$ cat config.mk
export PLATFORM = asap7
export DESIGN_NAME = prv32_id_ex_stage
export DESIGN_NICKNAME = d
export VERILOG_FILES = /design/src/rtl/prv32_id_ex_stage_pkg.sv /design/src/rtl/prv32_id_ex_stage_fwd_unit.sv /design/src/rtl/prv32_id_ex_stage.sv
export SDC_FILE = /design/constraint.sdc
export NUM_CORES = 1
export LEC_CHECK = 0
export BUFFER_PORTS_ARGS = -buffer_cell BUFx4_ASAP7_75t_R
export CORE_AREA = 2.5 2.5 22.4 22.6
export CORNER = BC
export CTS_CLUSTER_DIAMETER = 50
export CTS_CLUSTER_SIZE = 30
export DETAILED_ROUTE_END_ITERATION = 6
export DIE_AREA = 0 0 24.9 25.1
export GPL_TIMING_DRIVEN = 0
export MAX_ROUTING_LAYER = M5
export PLACE_DENSITY = 0.61
export SYNTH_ARGS = -nofsm -noshare
export SYNTH_HDL_FRONTEND = slang
export SYNTH_SLANG_ARGS = --single-unit
$ cat constraint.sdc
# times in ps, capacitances in fF
create_clock -name clk -period 280 [get_ports clk]
set_input_delay 56 -clock clk [delete_from_list [all_inputs] [get_ports clk]]
set_output_delay 56 -clock clk [all_outputs]
set_load 3 [all_outputs]
$ cat src/rtl/prv32_id_ex_stage_pkg.sv
// prv32_id_ex_stage_pkg: RV32I opcode constants and ALU function codes shared by the ID/EX stage.
package prv32_id_ex_stage_pkg;
    localparam logic [6:0] OPC_OP     = 7'b0110011;
    localparam logic [6:0] OPC_OP_IMM = 7'b0010011;
    localparam logic [6:0] OPC_LUI    = 7'b0110111;
    localparam logic [6:0] OPC_AUIPC  = 7'b0010111;
    localparam logic [6:0] OPC_LOAD   = 7'b0000011;
    localparam logic [6:0] OPC_STORE  = 7'b0100011;
    localparam logic [6:0] OPC_JAL    = 7'b1101111;
    localparam logic [6:0] OPC_JALR   = 7'b1100111;
    localparam logic [6:0] OPC_BRANCH = 7'b1100011;

    localparam logic [3:0] ALU_ADD  = 4'b0000;
    localparam logic [3:0] ALU_SUB  = 4'b0001;
    localparam logic [3:0] ALU_PASS = 4'b0010;
    localparam logic [3:0] ALU_OR   = 4'b0011;
    localparam logic [3:0] ALU_AND  = 4'b0100;
    localparam logic [3:0] ALU_XOR  = 4'b0101;
    localparam logic [3:0] ALU_SRL  = 4'b0110;
    localparam logic [3:0] ALU_SRA  = 4'b0111;
    localparam logic [3:0] ALU_SLL  = 4'b1000;
    localparam logic [3:0] ALU_SLT  = 4'b1101;
    localparam logic [3:0] ALU_SLTU = 4'b1111;

    function automatic logic writes_rd(input logic [6:0] op);
        return op == OPC_OP || op == OPC_OP_IMM || op == OPC_LUI || op == OPC_AUIPC ||
               op == OPC_LOAD || op == OPC_JAL || op == OPC_JALR;
    endfunction
endpackage

$ cat src/rtl/prv32_id_ex_stage_fwd_unit.sv
// prv32_fwd_unit: picks the freshest value for one EX source register (EX/MEM over MEM/WB over regfile).
module prv32_fwd_unit #(
    parameter int XLEN   = 32,
    parameter int REG_AW = 5
) (
    input  logic [REG_AW-1:0] rs,
    input  logic [XLEN-1:0]   reg_data,
    input  logic [REG_AW-1:0] exm_rd,
    input  logic              exm_we,
    input  logic [XLEN-1:0]   exm_result,
    input  logic [REG_AW-1:0] wb_rd,
    input  logic              wb_we,
    input  logic [XLEN-1:0]   wb_result,
    output logic [XLEN-1:0]   data
);
    logic exm_hit, wb_hit;

    // x0 is hardwired, so a write to it must never be forwarded
    assign exm_hit = exm_we && exm_rd == rs && exm_rd != '0;
    assign wb_hit  = wb_we && wb_rd == rs && wb_rd != '0;
    assign data    = exm_hit ? exm_result : wb_hit ? wb_result : reg_data;
endmodule

$ cat src/rtl/prv32_id_ex_stage.sv
// prv32_id_ex_stage: ID/EX pipeline register with ALU function decode, operand forwarding
// and load-use stall detection.
module prv32_id_ex_stage
    import prv32_id_ex_stage_pkg::*;
#(
    parameter int XLEN   = 32,
    parameter int REG_AW = 5
) (
    input  logic              clk,
    input  logic              rst_n,
    input  logic              id_valid,
    input  logic [XLEN-1:0]   id_pc,
    input  logic [XLEN-1:0]   id_rs1_data,
    input  logic [XLEN-1:0]   id_rs2_data,
    input  logic [XLEN-1:0]   id_imm,
    input  logic [REG_AW-1:0] id_rs1,
    input  logic [REG_AW-1:0] id_rs2,
    input  logic [REG_AW-1:0] id_rd,
    input  logic [6:0]        id_opcode,
    input  logic [2:0]        id_funct3,
    input  logic              id_funct7b5,
    input  logic              flush,
    input  logic [REG_AW-1:0] exm_rd,
    input  logic              exm_we,
    input  logic [XLEN-1:0]   exm_result,
    input  logic [REG_AW-1:0] wb_rd,
    input  logic              wb_we,
    input  logic [XLEN-1:0]   wb_result,
    output logic              hazard_stall,
    output logic [XLEN-1:0]   alu_a,
    output logic [XLEN-1:0]   alu_b,
    output logic [4:0]        alu_shamt,
    output logic [3:0]        alu_fn,
    output logic              ex_valid,
    output logic [XLEN-1:0]   ex_pc,
    output logic [REG_AW-1:0] ex_rd,
    output logic              ex_we,
    output logic              ex_is_load,
    output logic [XLEN-1:0]   ex_store_data
);
    logic [XLEN-1:0]   ex_rs1_data, ex_rs2_data, ex_imm, fwd_rs1, fwd_rs2;
    logic [REG_AW-1:0] ex_rs1, ex_rs2;
    logic [3:0]        ex_alufn;
    logic              ex_a_pc, ex_b_imm;

    function automatic logic [3:0] alufn_dec(input logic [6:0] op, input logic [2:0] f3, input logic f7b5);
        logic [3:0] r;
        if (op == OPC_OP || op == OPC_OP_IMM) begin
            case (f3)
                3'b000:  r = (op == OPC_OP && f7b5) ? ALU_SUB : ALU_ADD;
                3'b001:  r = ALU_SLL;
                3'b010:  r = ALU_SLT;
                3'b011:  r = ALU_SLTU;
                3'b100:  r = ALU_XOR;
                3'b101:  r = f7b5 ? ALU_SRA : ALU_SRL;
                3'b110:  r = ALU_OR;
                default: r = ALU_AND;
            endcase
        end else begin
            r = op == OPC_LUI ? ALU_PASS : op == OPC_BRANCH ? ALU_SUB : ALU_ADD;
        end
        return r;
    endfunction

    // the bubble that follows clears ex_is_load, so the stall lasts one cycle per pair
    assign hazard_stall = id_valid && ex_valid && ex_is_load && ex_rd != '0 &&
                          (ex_rd == id_rs1 || ex_rd == id_rs2);

    always_ff @(posedge clk or negedge rst_n) begin
        if (!rst_n) begin
            ex_valid    <= 1'b0;
            ex_we       <= 1'b0;
            ex_is_load  <= 1'b0;
            ex_pc       <= '0;
            ex_rd       <= '0;
            ex_rs1      <= '0;
            ex_rs2      <= '0;
            ex_rs1_data <= '0;
            ex_rs2_data <= '0;
            ex_imm      <= '0;
            ex_alufn    <= ALU_ADD;
            ex_a_pc     <= 1'b0;
            ex_b_imm    <= 1'b0;
        end else if (flush || hazard_stall) begin
            ex_valid    <= 1'b0;
            ex_we       <= 1'b0;
            ex_is_load  <= 1'b0;
        end else begin
            ex_valid    <= id_valid;
            ex_we       <= id_valid && writes_rd(id_opcode);
            ex_is_load  <= id_valid && id_opcode == OPC_LOAD;
            ex_pc       <= id_pc;
            ex_rd       <= id_rd;
            ex_rs1      <= id_rs1;
            ex_rs2      <= id_rs2;
            ex_rs1_data <= id_rs1_data;
            ex_rs2_data <= id_rs2_data;
            ex_imm      <= id_imm;
            ex_alufn    <= alufn_dec(id_opcode, id_funct3, id_funct7b5);
            ex_a_pc     <= id_opcode == OPC_AUIPC;
            ex_b_imm    <= id_opcode != OPC_OP && id_opcode != OPC_BRANCH;
        end
    end

    prv32_fwd_unit #(.XLEN(XLEN), .REG_AW(REG_AW)) u_fwd_rs1 (
        .rs(ex_rs1), .reg_data(ex_rs1_data),
        .exm_rd(exm_rd), .exm_we(exm_we), .exm_result(exm_result),
        .wb_rd(wb_rd), .wb_we(wb_we), .wb_result(wb_result),
        .data(fwd_rs1)
    );

    prv32_fwd_unit #(.XLEN(XLEN), .REG_AW(REG_AW)) u_fwd_rs2 (
        .rs(ex_rs2), .reg_data(ex_rs2_data),
        .exm_rd(exm_rd), .exm_we(exm_we), .exm_result(exm_result),
        .wb_rd(wb_rd), .wb_we(wb_we), .wb_result(wb_result),
        .data(fwd_rs2)
    );

    assign alu_a         = ex_a_pc ? ex_pc : fwd_rs1;
    assign alu_b         = ex_b_imm ? ex_imm : fwd_rs2;
    assign alu_shamt     = alu_b[4:0];
    assign alu_fn        = ex_alufn;
    assign ex_store_data = fwd_rs2;
endmodule

$ cat asap7_excerpts/config.mk
# From asap7/config.mk (excerpt)
# A value set with ?= is a default, which the design's own settings replace.
export DONT_USE_CELLS          = *x1p*_ASAP7* *xp*_ASAP7*
export DONT_USE_CELLS          += SDF* ICG*
export IO_PLACER_H             ?= M4
export IO_PLACER_V             ?= M5
export MIN_ROUTING_LAYER       ?= M2
export MIN_CLK_ROUTING_LAYER   ?= M4
export MAX_ROUTING_LAYER       ?= M7
$ cat asap7_excerpts/tech.lef
# From asap7/lef/asap7_tech_1x_201209.lef (excerpt)
LAYER M1
  TYPE ROUTING ;
  DIRECTION VERTICAL ;
  PITCH 0.036 ;
  WIDTH 0.018 ;
END M1
LAYER M2
  TYPE ROUTING ;
  DIRECTION HORIZONTAL ;
  WIDTH 0.018 ;
  PITCH 0.045 0.036 ;
END M2
LAYER M3
  TYPE ROUTING ;
  DIRECTION VERTICAL ;
  PITCH 0.036 ;
  WIDTH 0.018 ;
END M3
LAYER M4
  TYPE ROUTING ;
  DIRECTION HORIZONTAL ;
  PITCH 0.048 ;
  WIDTH 0.024 ;
END M4
LAYER M5
  TYPE ROUTING ;
  DIRECTION VERTICAL ;
  PITCH 0.048 ;
  WIDTH 0.024 ;
END M5
LAYER M6
  TYPE ROUTING ;
  DIRECTION HORIZONTAL ;
  PITCH 0.064 ;
  WIDTH 0.032 ;
END M6
LAYER M7
  TYPE ROUTING ;
  DIRECTION VERTICAL ;
  PITCH 0.064 ;
  WIDTH 0.032 ;
  TYPE ROUTING ;
  DIRECTION VERTICAL ;
END M7
# From asap7/lef/asap7sc7p5t_28_R_1x_220121a.lef (excerpt)
SITE asap7sc7p5t
  CLASS CORE ;
  SIZE 0.054 BY 0.270 ;
END asap7sc7p5t
$ cat asap7_excerpts/setRC.tcl
# From asap7/setRC.tcl (excerpt)
# Resistance in kohm and capacitance in fF, per um of wire. Final timing uses extracted values instead.
set_layer_rc -layer M2 -resistance 4.62311E-02 -capacitance 1.84542E-01
set_layer_rc -layer M3 -resistance 3.63251E-02 -capacitance 1.53955E-01
set_layer_rc -layer M4 -resistance 2.03083E-02 -capacitance 1.89434E-01
set_layer_rc -layer M5 -resistance 1.93005E-02 -capacitance 1.71593E-01
set_layer_rc -layer M6 -resistance 1.18619E-02 -capacitance 1.76146E-01
set_layer_rc -layer M7 -resistance 1.25311E-02 -capacitance 1.47030E-01
set_wire_rc -signal -resistance 3.23151E-02 -capacitance 1.73323E-01
set_wire_rc -clock -resistance 5.13971E-02 -capacitance 1.44549E-01
$ cat asap7_excerpts/cells.lib
/* Parts of the Liberty data used for synthesis and timing (excerpt, values as in the source).
   Cells: for some kinds of gate, the type with the most instances after synthesis (run 1). Some
   cells of the worst setup path after layout (run 1) are included. Some of that path's arcs have
   their delay table, with only the index points near the path's slews and loads. Where several
   tables fit an arc's edges, the slowest sets its delay; tables that set no delay on this path are
   left out. Units and nominal conditions, the same in each file, are given once. Everything else is
   left out. */
/* asap7/lib/NLDM/asap7sc7p5t_AO_RVT_FF_nldm_211120.lib.gz */
library (asap7sc7p5t_AO_RVT_FF_nldm_211120) {
  delay_model : table_lookup;
  capacitive_load_unit (1,ff);
  leakage_power_unit : "1pW";
  time_unit : "1ps";
  voltage_unit : "1V";
  nom_temperature : 0;
  nom_voltage : 0.77;
  operating_conditions (PVT_0P77V_0C) {
    process : 1;
    temperature : 0;
    voltage : 0.77;
  }
  lu_table_template (delay_template_7x7_x1) {
    variable_1 : input_net_transition;
    variable_2 : total_output_net_capacitance;
  }
  cell (AO221x1_ASAP7_75t_R) {
    area : 0.1458;
    pin (Y) {
      direction : output;
      function : "(A1 * A2) + (B1 * B2) + (C)";
      max_capacitance : 46.08;
      timing () {
        related_pin : "A1";
        timing_sense : positive_unate;
        timing_type : combinational;
        when : "(A2 * !B1 * !B2 * !C)";
        cell_rise (delay_template_7x7_x1) {
          index_1 ("5, 10, 20");
          index_2 ("1.44, 2.88");
          values ( \
            "22.4486, 26.8362", \
            "23.7897, 28.1903", \
            "26.8135, 31.1992" \
          );
        }
      }
    }
    pin (A1) {
      direction : input;
      capacitance : 0.524398;
      rise_capacitance : 0.51688;
      fall_capacitance : 0.524398;
    }
    pin (A2) {
      direction : input;
      capacitance : 0.490212;
      rise_capacitance : 0.487368;
      fall_capacitance : 0.490212;
    }
    pin (B1) {
      direction : input;
      capacitance : 0.570435;
      rise_capacitance : 0.570421;
      fall_capacitance : 0.570435;
    }
    pin (B2) {
      direction : input;
      capacitance : 0.537586;
      rise_capacitance : 0.537586;
      fall_capacitance : 0.532511;
    }
    pin (C) {
      direction : input;
      capacitance : 0.534412;
      rise_capacitance : 0.526688;
      fall_capacitance : 0.534412;
    }
  }
  cell (AO22x2_ASAP7_75t_R) {
    area : 0.1458;
    pin (Y) {
      direction : output;
      function : "(A1 * A2) + (B1 * B2)";
      max_capacitance : 92.16;
      timing () {
        related_pin : "B2";
        timing_sense : positive_unate;
        timing_type : combinational;
        when : "(!A1 * A2 * B1)";
        cell_rise (delay_template_7x7_x1) {
          index_1 ("10, 20");
          index_2 ("1.44, 2.88");
          values ( \
            "17.3165, 20.0284", \
            "20.0527, 22.6834" \
          );
        }
      }
    }
    pin (A1) {
      direction : input;
      capacitance : 0.572704;
      rise_capacitance : 0.572704;
      fall_capacitance : 0.572347;
    }
    pin (A2) {
      direction : input;
      capacitance : 0.622443;
      rise_capacitance : 0.615006;
      fall_capacitance : 0.622443;
    }
    pin (B1) {
      direction : input;
      capacitance : 0.609381;
      rise_capacitance : 0.609381;
      fall_capacitance : 0.601837;
    }
    pin (B2) {
      direction : input;
      capacitance : 0.648766;
      rise_capacitance : 0.648766;
      fall_capacitance : 0.64873;
    }
  }
}
/* asap7/lib/NLDM/asap7sc7p5t_INVBUF_RVT_FF_nldm_220122.lib.gz */
library (asap7sc7p5t_INVBUF_RVT_FF_nldm_211120) {
  lu_table_template (delay_template_7x7_x1) {
    variable_1 : input_net_transition;
    variable_2 : total_output_net_capacitance;
  }
  cell (BUFx2_ASAP7_75t_R) {
    area : 0.0729;
    leakage_power () {
      value : 86.9786;
    }
    pin (Y) {
      direction : output;
      function : "A";
      max_capacitance : 92.16;
    }
    pin (A) {
      direction : input;
      capacitance : 0.577042;
      rise_capacitance : 0.577042;
      fall_capacitance : 0.576706;
    }
  }
  cell (BUFx6f_ASAP7_75t_R) {
    area : 0.1458;
    pin (Y) {
      direction : output;
      function : "A";
      max_capacitance : 184.32;
      timing () {
        related_pin : "A";
        timing_sense : positive_unate;
        timing_type : combinational;
        cell_rise (delay_template_7x7_x1) {
          index_1 ("5, 10, 20");
          index_2 ("2.88, 5.76, 11.52, 23.04");
          values ( \
            "11.1796, 12.8783, 15.8158, 21.211", \
            "12.7552, 14.4453, 17.3573, 22.7503", \
            "15.2904, 17.0001, 19.9247, 25.3504" \
          );
        }
      }
    }
    pin (A) {
      direction : input;
      capacitance : 1.33316;
      rise_capacitance : 1.33316;
      fall_capacitance : 1.32962;
    }
  }
  cell (INVx1_ASAP7_75t_R) {
    area : 0.04374;
    leakage_power () {
      value : 32.6162;
    }
    pin (Y) {
      direction : output;
      function : "!A";
      max_capacitance : 46.08;
    }
    pin (A) {
      direction : input;
      capacitance : 0.683716;
      rise_capacitance : 0.683678;
      fall_capacitance : 0.683716;
    }
  }
}
/* asap7/lib/NLDM/asap7sc7p5t_OA_RVT_FF_nldm_211120.lib.gz */
library (asap7sc7p5t_OA_RVT_FF_nldm_211120) {
  cell (OA21x2_ASAP7_75t_R) {
    area : 0.10206;
    leakage_power () {
      value : 118.393;
    }
    pin (Y) {
      direction : output;
      function : "(A1 * B) + (A2 * B)";
      max_capacitance : 92.16;
    }
    pin (A1) {
      direction : input;
      capacitance : 0.618357;
      rise_capacitance : 0.61012;
      fall_capacitance : 0.618357;
    }
    pin (A2) {
      direction : input;
      capacitance : 0.64849;
      rise_capacitance : 0.64849;
      fall_capacitance : 0.648421;
    }
    pin (B) {
      direction : input;
      capacitance : 0.636321;
      rise_capacitance : 0.636321;
      fall_capacitance : 0.629252;
    }
  }
}
/* asap7/lib/NLDM/asap7sc7p5t_SIMPLE_RVT_FF_nldm_211120.lib.gz */
library (asap7sc7p5t_SIMPLE_RVT_FF_nldm_250407) {
  lu_table_template (delay_template_7x7) {
    variable_1 : input_net_transition;
    variable_2 : total_output_net_capacitance;
  }
  cell (AND2x4_ASAP7_75t_R) {
    area : 0.1458;
    pin (Y) {
      direction : output;
      function : "(A * B)";
      max_capacitance : 184.32;
      timing () {
        related_pin : "A";
        timing_sense : positive_unate;
        timing_type : combinational;
        cell_rise (delay_template_7x7) {
          index_1 ("5, 10, 20");
          index_2 ("2.88, 5.76, 11.52");
          values ( \
            "14.1591, 16.6576, 20.9702", \
            "15.1338, 17.6328, 21.9474", \
            "16.8354, 19.3491, 23.6948" \
          );
        }
      }
    }
    pin (A) {
      direction : input;
      capacitance : 1.12829;
      rise_capacitance : 1.12829;
      fall_capacitance : 1.10568;
    }
    pin (B) {
      direction : input;
      capacitance : 1.0873;
      rise_capacitance : 1.08537;
      fall_capacitance : 1.0873;
    }
  }
  cell (OR3x1_ASAP7_75t_R) {
    area : 0.08748;
    cell_leakage_power : 72.8067;
    leakage_power () {
      value : 72.8067;
    }
    pin (Y) {
      direction : output;
      function : "(A) + (B) + (C)";
      max_capacitance : 46.08;
    }
    pin (A) {
      direction : input;
      capacitance : 0.653695;
      rise_capacitance : 0.653695;
      fall_capacitance : 0.652467;
    }
    pin (B) {
      direction : input;
      capacitance : 0.613187;
      rise_capacitance : 0.60146;
      fall_capacitance : 0.613187;
    }
    pin (C) {
      direction : input;
      capacitance : 0.646268;
      rise_capacitance : 0.633163;
      fall_capacitance : 0.646268;
    }
  }
  cell (XOR2x2_ASAP7_75t_R) {
    area : 0.16038;
    pin (Y) {
      direction : output;
      function : "(A * !B) + (!A * B)";
      max_capacitance : 92.16;
      timing () {
        related_pin : "A";
        timing_sense : non_unate;
        timing_type : combinational;
        cell_rise (delay_template_7x7) {
          index_1 ("10, 20, 40");
          index_2 ("1.44, 2.88, 5.76");
          values ( \
            "24.9618, 27.5928, 32.0635", \
            "27.5547, 30.1879, 34.6614", \
            "31.3886, 34.001, 38.463" \
          );
        }
      }
    }
    pin (A) {
      direction : input;
      capacitance : 0.995826;
      rise_capacitance : 0.918719;
      fall_capacitance : 0.995826;
    }
    pin (B) {
      direction : input;
      capacitance : 1.08174;
      rise_capacitance : 1.08174;
      fall_capacitance : 1.0752;
    }
  }
}
/* asap7/lib/NLDM/asap7sc7p5t_SEQ_RVT_FF_nldm_220123.lib */
library (asap7sc7p5t_SEQ_RVT_FF_nldm_220123) {
  lu_table_template (delay_template_7x7) {
    variable_1 : input_net_transition;
    variable_2 : total_output_net_capacitance;
  }
  cell (DFFASRHQNx1_ASAP7_75t_R) {
    area : 0.37908;
    leakage_power () {
      value : 190.671;
    }
    pin (QN) {
      direction : output;
      function : "IQN";
      max_capacitance : 46.08;
      timing () {
        related_pin : "CLK";
        timing_sense : non_unate;
        timing_type : rising_edge;
        cell_fall (delay_template_7x7) {
          index_1 ("10, 20");
          index_2 ("2.88, 5.76");
          values ( \
            "48.2945, 57.9249", \
            "51.0991, 60.73" \
          );
        }
      }
    }
    pin (CLK) {
      direction : input;
      capacitance : 0.503152;
      rise_capacitance : 0.503152;
      fall_capacitance : 0.502958;
    }
    pin (D) {
      direction : input;
      capacitance : 0.623429;
      rise_capacitance : 0.623429;
      fall_capacitance : 0.620511;
    }
    pin (RESETN) {
      direction : input;
      capacitance : 0.802909;
      rise_capacitance : 0.802909;
      fall_capacitance : 0.800303;
    }
    pin (SETN) {
      direction : input;
      capacitance : 1.16446;
      rise_capacitance : 1.16211;
      fall_capacitance : 1.16446;
    }
    ff (IQN,IQNN) {
      clear : "!SETN";
      clocked_on : "CLK";
      next_state : "!D";
      preset : "!RESETN";
    }
  }
}
; Use of the excerpt's cells after synthesis (run 1)
[synth_cells_by_type]
columns = cell_type, count, total_area_um2
row1 = INVx1, 193, 8.442
row2 = OR3x1, 178, 15.571
row3 = DFFASRHQNx1, 152, 57.620
row4 = OA21x2, 148, 15.105
row5 = BUFx2, 99, 7.217
row6 = XOR2x2, 15, 2.406
row7 = AO221x1, 2, 0.292
row8 = other types (24), 326, 38.098
row9 = total, 1113, 144.750

; Slew, load and delay along the final worst setup path (run 1)
; Loads are pin plus wire capacitance. Wire resistance can move a delay away from a plain table lookup.
[layout_launch]
kind = flip-flop to output port
launch_clock_arrival_ps = 63.4
[layout_arcs]
columns = cell_type, pins, edges, wire_delay_in_ps, input_slew_ps, fanout, load_fF, arc_delay_ps, t_out_ps
row1 = DFFASRHQNx1, CLK->QN, rise->fall, 0.0, 12.4, 3, 3.54, 50.9, 114.3
row2 = XOR2x2, A->Y, fall->rise, 0.5, 31.2, 1, 1.18, 29.2, 144.1
row3 = AND5x2, D->Y, rise->rise, 0.1, 8.3, 2, 2.43, 31.1, 175.2
row4 = BUFx6f, A->Y, rise->rise, 0.3, 14.8, 5, 12.09, 17.0, 192.5
row5 = BUFx12f, A->Y, rise->rise, 3.5, 20.1, 4, 5.77, 15.5, 211.5
row6 = AND2x4, A->Y, rise->rise, 1.2, 8.3, 1, 0.58, 12.8, 225.5
row7 = AO221x1, A1->Y, rise->rise, 0.0, 5.7, 2, 2.27, 24.9, 250.5
row8 = AO22x2, B2->Y, rise->rise, 0.5, 18.9, 2, 2.32, 21.2, 272.1
row9 = BUFx3, A->Y, rise->rise, 0.6, 12.1, 1, 1.39, 13.6, 286.3
row10 = BUFx6f, A->Y, rise->rise, 0.1, 6.3, 1, 3.52, 11.8, 298.2
[layout_path_end]
t_arrival_ps = 298.6
required_ps = 224.0
path_slack_ps = -74.6

==> summary.txt, run 1 <==
Outcome
  • Status: finished, violations left
  • Violated checks: setup timing

Critical path
  • Worst path cell trace: XOR2x2 > AND5x2 > BUFx6f > BUFx12f > AND2x4 > AO221x1 > AO22x2 > BUFx3 > BUFx6f
  • Launch point of the worst path: ex_rs2[3]$_DFFE_PN0N_
  • CP Capture Type: primary output
  • Crit path buf inv count: 4
  • CP most frequent cell: BUFx6f
  • CP peak stage delay: 51 ps
  • Crit path max-delay family: buffers and inverters
  • Critical path launch point type: flip-flop
  • Crit path DAT: 299 ps
  • CP max stage cell: DFFASRHQNx1
  • Critical Path RT: 224 ps
  • R2r setup slk: 20 ps
  • CP max FO: 5
  • Worst r2r src: ex_rd[2]$_DFFE_PN0N_
  • WS Path Type: flip-flop to primary output

STA
  • RSZ-0062 raised after global routing: yes
  • Max frequency: 2.82 GHz
  • Tmin final: 355 ps
  • Final Cycle Share: 127%
  • Final Max Slew Viols: 0
  • Setup WS post-layout: -74.6 ps
  • Setup TNS: -6405 ps
  • Setup-failing EPs final: 102
  • Rel. slew slack: 64.7%
  • Worst-Margin Slew: 113 ps
  • Final Hold Viols: 0
  • Skew final: 3.19 ps
  • Hold WS: 8.70 ps

Final layout
  • Leading cell type in the layout, fill and taps excluded: BUFx4
  • Commonest cells after routing, fill and taps aside: 288 x BUFx4, 193 x INVx1, 178 x OR3x1
  • # diodes: 0
  • Area Growth Syn to Fin: 45.1%
  • Share of cells above drive strength 1: 48.0%
  • Fin area: 210 um^2
  • Final Util: 53.8%
  • Net count, final: 1943
  • FILL cells: 2218

Clock tree
  • Clock transition at path regs: 12 ps
  • Num CTS Buffers: 17
  • Htree depth: 4
  • Clock Path Buffers: 2
  • Skew-Pair Late Insertion Delay: 63 ps
  • TritonCTS clock tree: done
  • Root buffer cell: BUFx4
  • TritonCTS Sinks: 152

Job
  • Max capacitance violation total: 0

GRT
  • GRT Resource Usage Total: 14.2%
  • First-pass GRT wire length: 8170 um
  • Largest net degree at the start of global routing: 153
  • Vias in the first global route: 12.1k
  • GRT Residual Overflow: 0

Placed design
  • Dpl cell area: 194 um^2
  • Setup WS pre-CTS: -49.1 ps
  • RePlAce Congestion: 0.688
  • Detailed placer's ending HPWL: 4860 um
  • PortBufs: 378

Routing
  • Vias per cell: 7.28
  • Average wire per standard cell: 3.16 um
  • # DRC: 0
  • Initial drt markers: 351
  • Final ANT Viol Nets: 0
  • DR pass1 iterations: 4
  • WL M3: 2600 um
  • Post-Route WL: 5900 um
  • DRT M2 WL: 2080 um
  • Detail Route M4 WL: 803 um
  • DR vias: 13.6k

Die
  • Die Width: 24.9 um
  • Core region area: 391 um^2
  • Die area: 625 um^2
  • Initial core utilization: 37.1%
  • Top Ports: 380
  • Die Ht: 25.1 um
  • Site Rows: 73

Worst hold path
  • Hold Path Class: input pin to flip-flop
  • Min-delay src: id_opcode[1]

Synthesis
  • Cell Area, Synth: 145 um^2
  • Synth warn: 1
  • Top FF cell, synth: DFFASRHQNx1
  • Avg Cell Area, Syn: 0.130 um^2
  • Seq/Total Area, Yosys: 39.8%
  • Syn Inst Count: 1113
  • Yosys reg bits: 152
  • Fraction of registers with async set/reset: 100%
  • Netlist cell types: 31

Pwr
  • Switch Pwr: 824 uW
  • Logic gate share of total power: 38.8%
  • PwrDens: 12300 nW/um^2
  • Peak supply drop: 4030 uV
  • Internal power: 1750 uW
  • Leak: 0.126 uW
  • Flop pwr share: 32.2%
  • Net Sw Frac: 32.0%
  • Clk pwr share: 29.1%
## synthesized netlist by cell type (all sizes together), types with 4 or more instances
| library cell | count | share of area, % |
|---|---|---|
| OA211 | 33 | 2.7 |
| BUF | 107 | 5.5 |
| OR4 | 5 | 0.35 |
| OAI22 | 33 | 3.3 |
| AOI21 | 33 | 2.7 |
| AO21 | 35 | 2.1 |
| OAI21 | 35 | 2.8 |
| NAND2 | 4 | 0.24 |
| XNOR2 | 16 | 1.8 |
| OA22 | 33 | 3.3 |
| AND5 | 5 | 0.40 |
| OA21 | 148 | 10 |
| OR5 | 6 | 0.48 |
| DFFASRHQN | 152 | 40 |
| XOR2 | 15 | 1.7 |
| NOR2 | 34 | 2.1 |
| INV | 193 | 5.8 |
| AO32 | 31 | 2.5 |
| OR3 | 178 | 11 |
## sequential cells by signal, summed over array words and instances, names as in the netlist, 4 cells and up
signal       cells
alu_fn           4
ex_rs2_data     32
ex_rs1           5
ex_pc           32
ex_rd            5
ex_rs1_data     32
ex_imm          32
ex_rs2           5
## area by class of cell
type | instances | area, um^2 | share of cell area [%]
Multi-Input combinational cell | 660 | 71.6 | 34.1
Sequential cell | 152 | 57.6 | 27.4
Timing Repair Buffer | 427 | 46.8 | 22.3
Buffer | 106 | 9.87 | 4.70
Inverter | 193 | 8.44 | 4.02
Tie cell | 152 | 6.65 | 3.17
Tap cell | 146 | 4.26 | 2.03
Clock buffer | 23 | 4.17 | 1.99
Clock inverter | 7 | 0.539 | 0.257
## metal layers
layer | share of wire (%) | up-vias | GRT usage (%)
M1 | - | 4874 | -
M2 | 35 | 7495 | 22.9
M3 | 44 | 982 | 20.1
M4 | 14 | 231 | 5.98
M5 | 7.2 | 0 | 5.09
M6 | 0 | 0 | -
M7 | 0 | - | -
## cell families after synthesis
group                  synth area share (%)
other                                0.0302
buffers and inverters                  11.3
AND/OR/NAND/NOR                        15.1
XOR/XNOR                               3.43
flip-flops                             39.8
AO/OA/AOI/OAI                          30.3
## final timing paths
kind	to	cells past startpoint
max in group asynchronous	ex_rs2_data[22]$_DFFE_PN0N_	4
min	ex_we$_DFF_PN0_	2
min in group asynchronous	ex_pc[6]$_DFFE_PN0N_	2
max reg2reg	ex_rs2_data[23]$_DFFE_PN0N_	8
min reg2reg	alu_fn[1]$_DFFE_PN0N_	1
max	alu_shamt[3]	9
## power by group through the flow
| stage | clock (uW) | combinational (uW) | sequential (uW) |
|---|---|---|---|
| after floorplan | 0 | 523 | 828 |
| after global placement | 0 | 897 | 846 |
| after detailed placement | 0 | 899 | 846 |
| after CTS | 756 | 968 | 831 |
| after global routing | 781 | 1040 | 832 |
| final | 748 | 997 | 828 |
## metrics by stage
| stage | power [uW] | cells |
|---|---|---|
| finish | 2570 | 1866 |
| global placement | 1740 | 1788 |
| detailed placement | 1750 | 1788 |
| global route | 2650 | 1866 |
| floorplan | 1350 | 1264 |
| CTS | 2550 | 1839 |
## repair_timing
item | 4_1_cts | 5_1_grt
hold endpoints to repair | 0 | 1
cloned | 4 | 1
gates resized for setup | 214 | 11
hold buffers | 0 | 1
pin swaps | 100 | 70
setup buffers | 18 | 24
endpoints found under the setup margin | 102 | 102
Power figures use the tool's default switching activity.
==> run 2: changes to the inputs <==
--- a/config.mk
+++ b/config.mk
@@ -15,6 +15,7 @@
 export GPL_TIMING_DRIVEN = 0
 export MAX_ROUTING_LAYER = M5
 export PLACE_DENSITY = 0.61
+export REMOVE_ABC_BUFFERS = 1
 export SYNTH_ARGS = -nofsm -noshare
 export SYNTH_HDL_FRONTEND = slang
 export SYNTH_SLANG_ARGS = --single-unit
==> constraint.sdc (replaced) <==
# times in ps, capacitances in fF
create_clock -name clk -period 280 [get_ports clk]
set_input_delay 56 -clock clk [delete_from_list [all_inputs] [get_ports clk]]
set_output_delay 56 -clock clk [all_outputs]
set_load 5 [all_outputs]
==> summary.txt, run 2 (same netlist as run 1, synthesis figures left out) <==
Routing
  • Vias per cell: 7.44 (+2.3%)
  • DR vias: 13.7k (+1.2%)
  • Post-Route WL: 6020 um (+2.1%)
  • Initial drt markers: 450 (+28%)
  • Average wire per standard cell: 3.26 um (+3.2%)
  • Final ANT Viol Nets: 0 (unchanged)
  • DR pass1 iterations: 4 (unchanged)
  • # DRC: 0 (unchanged)

STA
  • Hold WS: 12.1 ps (+3.41 ps)
  • Final Max Slew Viols: 37 (+37)
  • Worst-Margin Slew: 346 ps (+233 ps)
  • Setup WS post-layout: -93.8 ps (-19.2 ps)
  • Skew final: 5.10 ps (+1.91 ps)
  • Max frequency: 2.68 GHz (-5.1%)
  • RSZ-0062 raised after global routing: yes
  • Setup-failing EPs final: 203 (+99%)
  • Rel. slew slack: -8.05% (-73 points)
  • Setup TNS: -8173 ps (-1768 ps)
  • Final Hold Viols: 0 (unchanged)
  • Final Cycle Share: 133% (+6.8 points)
  • Tmin final: 374 ps (+19.2 ps)

Clock tree
  • Skew-Pair Late Insertion Delay: 67 ps (+4 ps)
  • Clock transition at path regs: 13 ps (about the same)
  • Num CTS Buffers: 17 (unchanged)
  • Root buffer cell: BUFx4
  • TritonCTS Sinks: 152 (unchanged)
  • Clock Path Buffers: 2 (unchanged)
  • Htree depth: 4 (unchanged)
  • TritonCTS clock tree: done

Worst hold path
  • Hold Path Class: input pin to flip-flop

Critical path
  • WS Path Type: flip-flop to primary output
  • CP max FO: 7 (+2)
  • Critical path launch point type: flip-flop
  • Crit path DAT: 318 ps (+19 ps)
  • CP Capture Type: primary output
  • Critical Path RT: 224 ps (about the same)

Final layout
  • Commonest cells after routing, fill and taps aside: 280 x BUFx4, 193 x INVx1, 178 x OR3x1
  • Leading cell type in the layout, fill and taps excluded: BUFx4
  • # diodes: 0 (unchanged)
  • Fin area: 219 um^2 (+4.2%)
  • Area Growth Syn to Fin: 51.1%
  • Net count, final: 1925 (-0.93%)
  • Final Util: 56.0% (+2.2 points)
  • Share of cells above drive strength 1: 47.5% (-0.49 points)
  • FILL cells: 2119 (-4.5%)
  • Fin cells: 1846 (-1.1%)

Die
  • Core region area: 391 um^2 (unchanged)
  • Die area: 625 um^2 (unchanged)
  • Die Width: 24.9 um (unchanged)
  • Top Ports: 380 (unchanged)
  • Site Rows: 73 (unchanged)
  • Die Ht: 25.1 um (unchanged)
  • Initial core utilization: 37.1% (unchanged)

GRT
  • First-pass GRT wire length: 8220 um (+0.59%)
  • GRT Residual Overflow: 0 (unchanged)
  • Vias in the first global route: 12.1k (-0.35%)
  • GRT Resource Usage Total: 14.3% (+0.092 points)
  • Largest net degree at the start of global routing: 153 (unchanged)

Outcome
  • Status: finished, violations left
  • Violated checks: slew limit, setup timing

Pwr
  • Leak: 0.139 uW (+10%)
  • Peak supply drop: 3750 uV (-6.9%)
  • PwrDens: 12700 nW/um^2 (+3.7%)

Placed design
  • Detailed placer's ending HPWL: 3770 um (-23%)
  • RePlAce Congestion: 0.598 (-13%)
  • PortBufs: 379 (+0.26%)
  • Dpl cells: 1703 (-4.8%)
  • Dpl cell area: 192 um^2 (-1.1%)

Job
  • Max capacitance violation total: 0 (unchanged)
run 2: metrics by stage:
step	worst slack (ps)	power (uW)
global route	-102	2860
CTS	-95.0	2740
global placement	-784	1800
detailed placement	-230	1800
floorplan	-476	1400
finish	-93.8	2780
run 2: routing by layer:
layer / vias to the layer above / GRT usage [%] / wire, um
M5: 0 / 5.55 / 437
M2: 7630 / 22.6 / 2060
M3: 1021 / 19.8 / 2660
M6: 0 / - / 0
M7: - / - / 0
M1: 4852 / - / -
M4: 239 / 6.60 / 871
run 2: layout make-up:
cell class	instances	area, um^2	area share [%]
Multi-Input combinational cell	667	73.0	33.4
Tap cell	146	4.26	1.95
Inverter	193	8.44	3.86
Tie cell	152	6.65	3.04
Clock buffer	27	5.03	2.30
Timing Repair Buffer	508	63.7	29.1
Clock inverter	1	0.0729	0.0333
Sequential cell	152	57.6	26.3
run 2: what timing repair did:
item | 4_1_cts | 5_1_grt
cloned | 21 | 15
gates resized for setup | 267 | 50
pin swaps | 128 | 95
setup buffers | 44 | 35
setup endpoints to repair | 251 | 232
endpoints found under the hold margin | 1 | 6
hold buffers | 1 | 3
run 2: path summary, 6_finish.rpt:
| path | slack (ps) | to | start | cells past startpoint |
|---|---|---|---|---|
| max in group asynchronous | 158 | ex_rs2_data[29]$_DFFE_PN0N_ | rst_n | 4 |
| min | 12 | ex_valid$_DFF_PN0_ | id_valid | 3 |
| max reg2reg | -16 | ex_imm[14]$_DFFE_PN0N_ | ex_rd[2]$_DFFE_PN0N_ | 12 |
| min in group asynchronous | 13 | ex_rs2_data[12]$_DFFE_PN0N_ | rst_n | 3 |
| max | -94 | alu_a[6] | ex_rs1[3]$_DFFE_PN0N_ | 9 |
| min reg2reg | 39 | alu_fn[3]$_DFFE_PN0N_ | alu_fn[3]$_DFFE_PN0N_ | 1 |
run 2: worst max-delay path: stages (launching register included):
cell and delay [ps]:
DFFASRHQNx1 43, BUFx3 15, XNOR2x2 27, OR5x2 50, BUFx12f 20, NOR2x2 14, BUFx6f 20, OA211x2 23
OAI22x1 10, BUFx6f 17
run 2: where the power goes:
part	switching, uW	internal, uW	leakage, uW	total, uW
Sequential	60.2	764	0.0184	824
Clock	323	494	0.00471	817
Combinational	514	624	0.116	1140
Total	897	1880	0.139	2780
==> run 3: changes to the inputs <==
--- a/config.mk
+++ b/config.mk
@@ -6,16 +6,18 @@
 export NUM_CORES = 1
 export LEC_CHECK = 0
 export BUFFER_PORTS_ARGS = -buffer_cell BUFx4_ASAP7_75t_R
-export CORE_AREA = 2.5 2.5 22.4 22.6
+export CORE_AREA = 2.5 2.5 22.5 22.7
 export CORNER = BC
 export CTS_CLUSTER_DIAMETER = 50
 export CTS_CLUSTER_SIZE = 30
 export DETAILED_ROUTE_END_ITERATION = 6
-export DIE_AREA = 0 0 24.9 25.1
+export DIE_AREA = 0 0 25 25.2
 export GPL_TIMING_DRIVEN = 0
 export MAX_ROUTING_LAYER = M5
 export PLACE_DENSITY = 0.61
 export REMOVE_ABC_BUFFERS = 1
 export SYNTH_ARGS = -nofsm -noshare
 export SYNTH_HDL_FRONTEND = slang
+export SYNTH_HIERARCHICAL = 1
+export SYNTH_MINIMUM_KEEP_SIZE = 0
 export SYNTH_SLANG_ARGS = --single-unit
==> summary.txt, run 3 <==
Outcome
  • Violated checks: setup timing
  • Status: finished, violations left

Critical path
  • CP max FO: 14 (+7)
  • CP most frequent cell: BUFx6f
  • Crit path max-delay family: compound AO/OA/AOI/OAI gates
  • Worst path cell trace: INVx2 > INVx1 > OAI21x1 > OR4x2 > BUFx6f > AO221x1 > OA21x2 > AND2x2 > AO21x1 > BUFx6f
  • Worst R2R Path Depth: 8 (-4)
  • Critical path launch point type: flip-flop
  • Crit path buf inv count: 4 (unchanged)
  • Crit path DAT: 312 ps (-6 ps)
  • R2r setup slk: 5 ps (+21 ps)
  • CP Capture Type: primary output
  • WS Path Type: flip-flop to primary output
  • R2r endpoint: ex_pc[2]$_DFFE_PN0N_
  • CP peak stage delay: 42 ps (-8 ps)
  • Critical path depth in cells: 10 (+1)
  • Worst r2r src: ex_rd[4]$_DFFE_PN0N_
  • Critical Path RT: 224 ps (about the same)
  • CP max stage cell: DFFASRHQNx1

Die
  • Die Ht: 25.2 um (+0.40%)
  • Top Ports: 380 (unchanged)
  • Die area: 630 um^2 (+0.80%)
  • Initial core utilization: 36.4% (-0.61 points)
  • Site Rows: 74 (+1.4%)
  • Die Width: 25 um (+0.40%)
  • Core region area: 398 um^2 (+1.9%)

STA
  • Rel. slew slack: 53.4% (+61 points)
  • Setup TNS: -7225 ps (+949 ps)
  • Skew final: 3.13 ps (-1.97 ps)
  • Tmin final: 368 ps (-6.17 ps)
  • Final Cycle Share: 131% (-2.2 points)
  • Final Hold Viols: 0 (unchanged)
  • Max frequency: 2.72 GHz (+1.7%)
  • Hold WS: 14.4 ps (+2.30 ps)
  • RSZ-0062 raised after global routing: yes
  • Setup-failing EPs final: 102 (-50%)
  • Final Max Slew Viols: 0 (-100%)
  • Setup WS post-layout: -87.6 ps (+6.17 ps)
  • Worst-Margin Slew: 149 ps (-197 ps)

Final layout
  • Multi-input logic area: 76.0 um^2 (+4.2%)
  • Area Growth Syn to Fin: 49.5%
  • Fin area: 217 um^2 (-0.83%)
  • Leading cell type in the layout, fill and taps excluded: BUFx4
  • Net count, final: 1938 (+0.68%)
  • # diodes: 0 (unchanged)
  • FILL cells: 2175 (+2.6%)
  • Register area: 57.6 um^2 (unchanged)
  • Share of cells above drive strength 1: 53.9% (+6.4 points)
  • Fin cells: 1865 (+1.0%)
  • Final Util: 54.5% (-1.5 points)
  • Commonest cells after routing, fill and taps aside: 279 x BUFx4, 213 x OA21x2, 152 x INVx1, 152 x DFFASRHQNx1, 152 x TIEHIx1

Synthesis
  • Avg Cell Area, Syn: 0.129 um^2 (-0.57%)
  • Seq/Total Area, Yosys: 39.7% (-0.092 points)
  • Top-count cell post-synth: OA21x2
  • Yosys reg bits: 152 (unchanged)
  • Post-synth top cells: 213 x OA21x2, 164 x INVx1, 152 x DFFASRHQNx1
  • Fraction of registers with async set/reset: 100% (unchanged)
  • Top FF cell, synth: DFFASRHQNx1
  • Most area-hungry cell type in the Yosys netlist: DFFASRHQNx1
  • Cell Area, Synth: 145 um^2 (+0.23%)
  • Dominant cells by area after synthesis: DFFASRHQNx1 40%, OA21x2 15%, OR3x1 8.7%
  • Post-synth top area share: 39.7% (-0.092 points)
  • Synth warn: 34 (+33)
  • Netlist cell types: 32 (+3.2%)
  • Syn Inst Count: 1122 (+0.81%)

Routing
  • Post-Route WL: 6150 um (+2.1%)
  • Final ANT Viol Nets: 0 (unchanged)
  • DR pass1 iterations: 4 (unchanged)
  • Initial drt markers: 391 (-13%)
  • # DRC: 0 (unchanged)
  • DR vias: 13.8k (+0.36%)
  • Average wire per standard cell: 3.30 um (+1.1%)
  • Vias per cell: 7.39 (-0.67%)

Worst hold path
  • Hold endpoint: ex_is_load$_DFF_PN0_
  • Worst Hold Depth: 3 (unchanged)
  • Hold Path Class: input pin to flip-flop
  • Min-delay src: id_opcode[4]

Clock tree
  • Htree depth: 4 (unchanged)
  • Num CTS Buffers: 17 (unchanged)
  • TritonCTS Sinks: 152 (unchanged)
  • Root buffer cell: BUFx4
  • Clock Path Buffers: 2 (unchanged)
  • TritonCTS clock tree: done
  • Skew-Pair Late Insertion Delay: 64 ps (-3 ps)
  • Clock transition at path regs: 12 ps (about the same)

Placed design
  • Dpl cell area: 190 um^2 (-1.1%)
  • Dpl cells: 1714 (+0.65%)
  • RePlAce Congestion: 0.607 (+1.5%)
  • PortBufs: 379 (unchanged)
  • Detailed placer's ending HPWL: 3710 um (-1.4%)

Pwr
  • Leak: 0.140 uW (+0.60%)
  • PwrDens: 13100 nW/um^2 (+3.3%)
  • Peak supply drop: 4780 uV (+27%)

GRT
  • First-pass GRT wire length: 8350 um (+1.6%)
  • Largest net degree at the start of global routing: 153 (unchanged)
  • GRT Residual Overflow: 0 (unchanged)
  • Vias in the first global route: 11.9k (-1.6%)
  • GRT Resource Usage Total: 14.6% (+0.26 points)

Job
  • Max capacitance violation total: 0 (unchanged)
-- run 3: timing repair --
item,in CTS,in global routing
endpoints found under the hold margin,0,5
endpoints found under the setup margin,251,133
setup buffers,61,34
hold buffers,0,2
cloned,17,2
pin swaps,72,33
gates resized for setup,261,13
-- run 3: stage by stage --
stage / power [uW] / worst slack, ps
after global routing: 2920 / -96.3
after global placement: 1810 / -1154
after detailed placement: 1800 / -118
final: 2850 / -87.6
after CTS: 2820 / -90.0
after floorplan: 1430 / -687
-- run 3: cells by family after synthesis --
| kind of cell | share of synthesized area (%) |
|---|---|
| other | 0.0301 |
| XOR/XNOR | 3.00 |
| AND/OR/NAND/NOR | 19.8 |
| buffers and inverters | 10.5 |
| flip-flops | 39.7 |
| AO/OA/AOI/OAI | 27.0 |
-- run 3: worst max path at each step --
stage,slack (ps),start,to
after floorplan,-687,id_rs1[1],alu_fn[0]$_DFFE_PN0N_
after global placement,-1154,id_rs1[1],alu_fn[0]$_DFFE_PN0N_
final,-88,ex_rs1[1]$_DFFE_PN0N_,alu_a[15]
after global routing,-96,ex_rs1[4]$_DFFE_PN0N_,alu_a[15]
after CTS,-90,ex_rs1[4]$_DFFE_PN0N_,alu_a[15]
after detailed placement,-118,ex_a_pc$_DFFE_PN0N_,alu_a[15]
-- run 3: cell type report --
class / count / area share [%]
multi-input cells: 721 / 35.1
flip-flops and latches: 152 / 26.6
clock buffers: 29 / 2.52
clock inverters: 3 / 0.108
well taps: 148 / 1.99
repair buffers: 496 / 27.3
inverters: 164 / 3.39
tie cells: 152 / 3.06
-- run 3: tightest hold or removal path, stage by stage --
cell and delay (ps):
BUFx4 17, INVx1 7, AND4x1 11
-- run 3: where the power goes --
part	internal [uW]	total, uW	switching [uW]
clock network	545	879	335
registers	765	799	33.6
logic	647	1170	521
total	1960	2850	890
-- run 3: layer usage --
| metal | vias up | global-route usage (%) | share of wire, % | wire, um |
|---|---|---|---|---|
| M7 | - | - | 0 | 0 |
| M5 | 0 | 5.30 | 7.2 | 441 |
| M1 | 4856 | - | - | - |
| M6 | 0 | - | 0 | 0 |
| M4 | 255 | 6.47 | 15 | 928 |
| M3 | 1113 | 19.9 | 43 | 2630 |
| M2 | 7567 | 23.9 | 35 | 2160 |
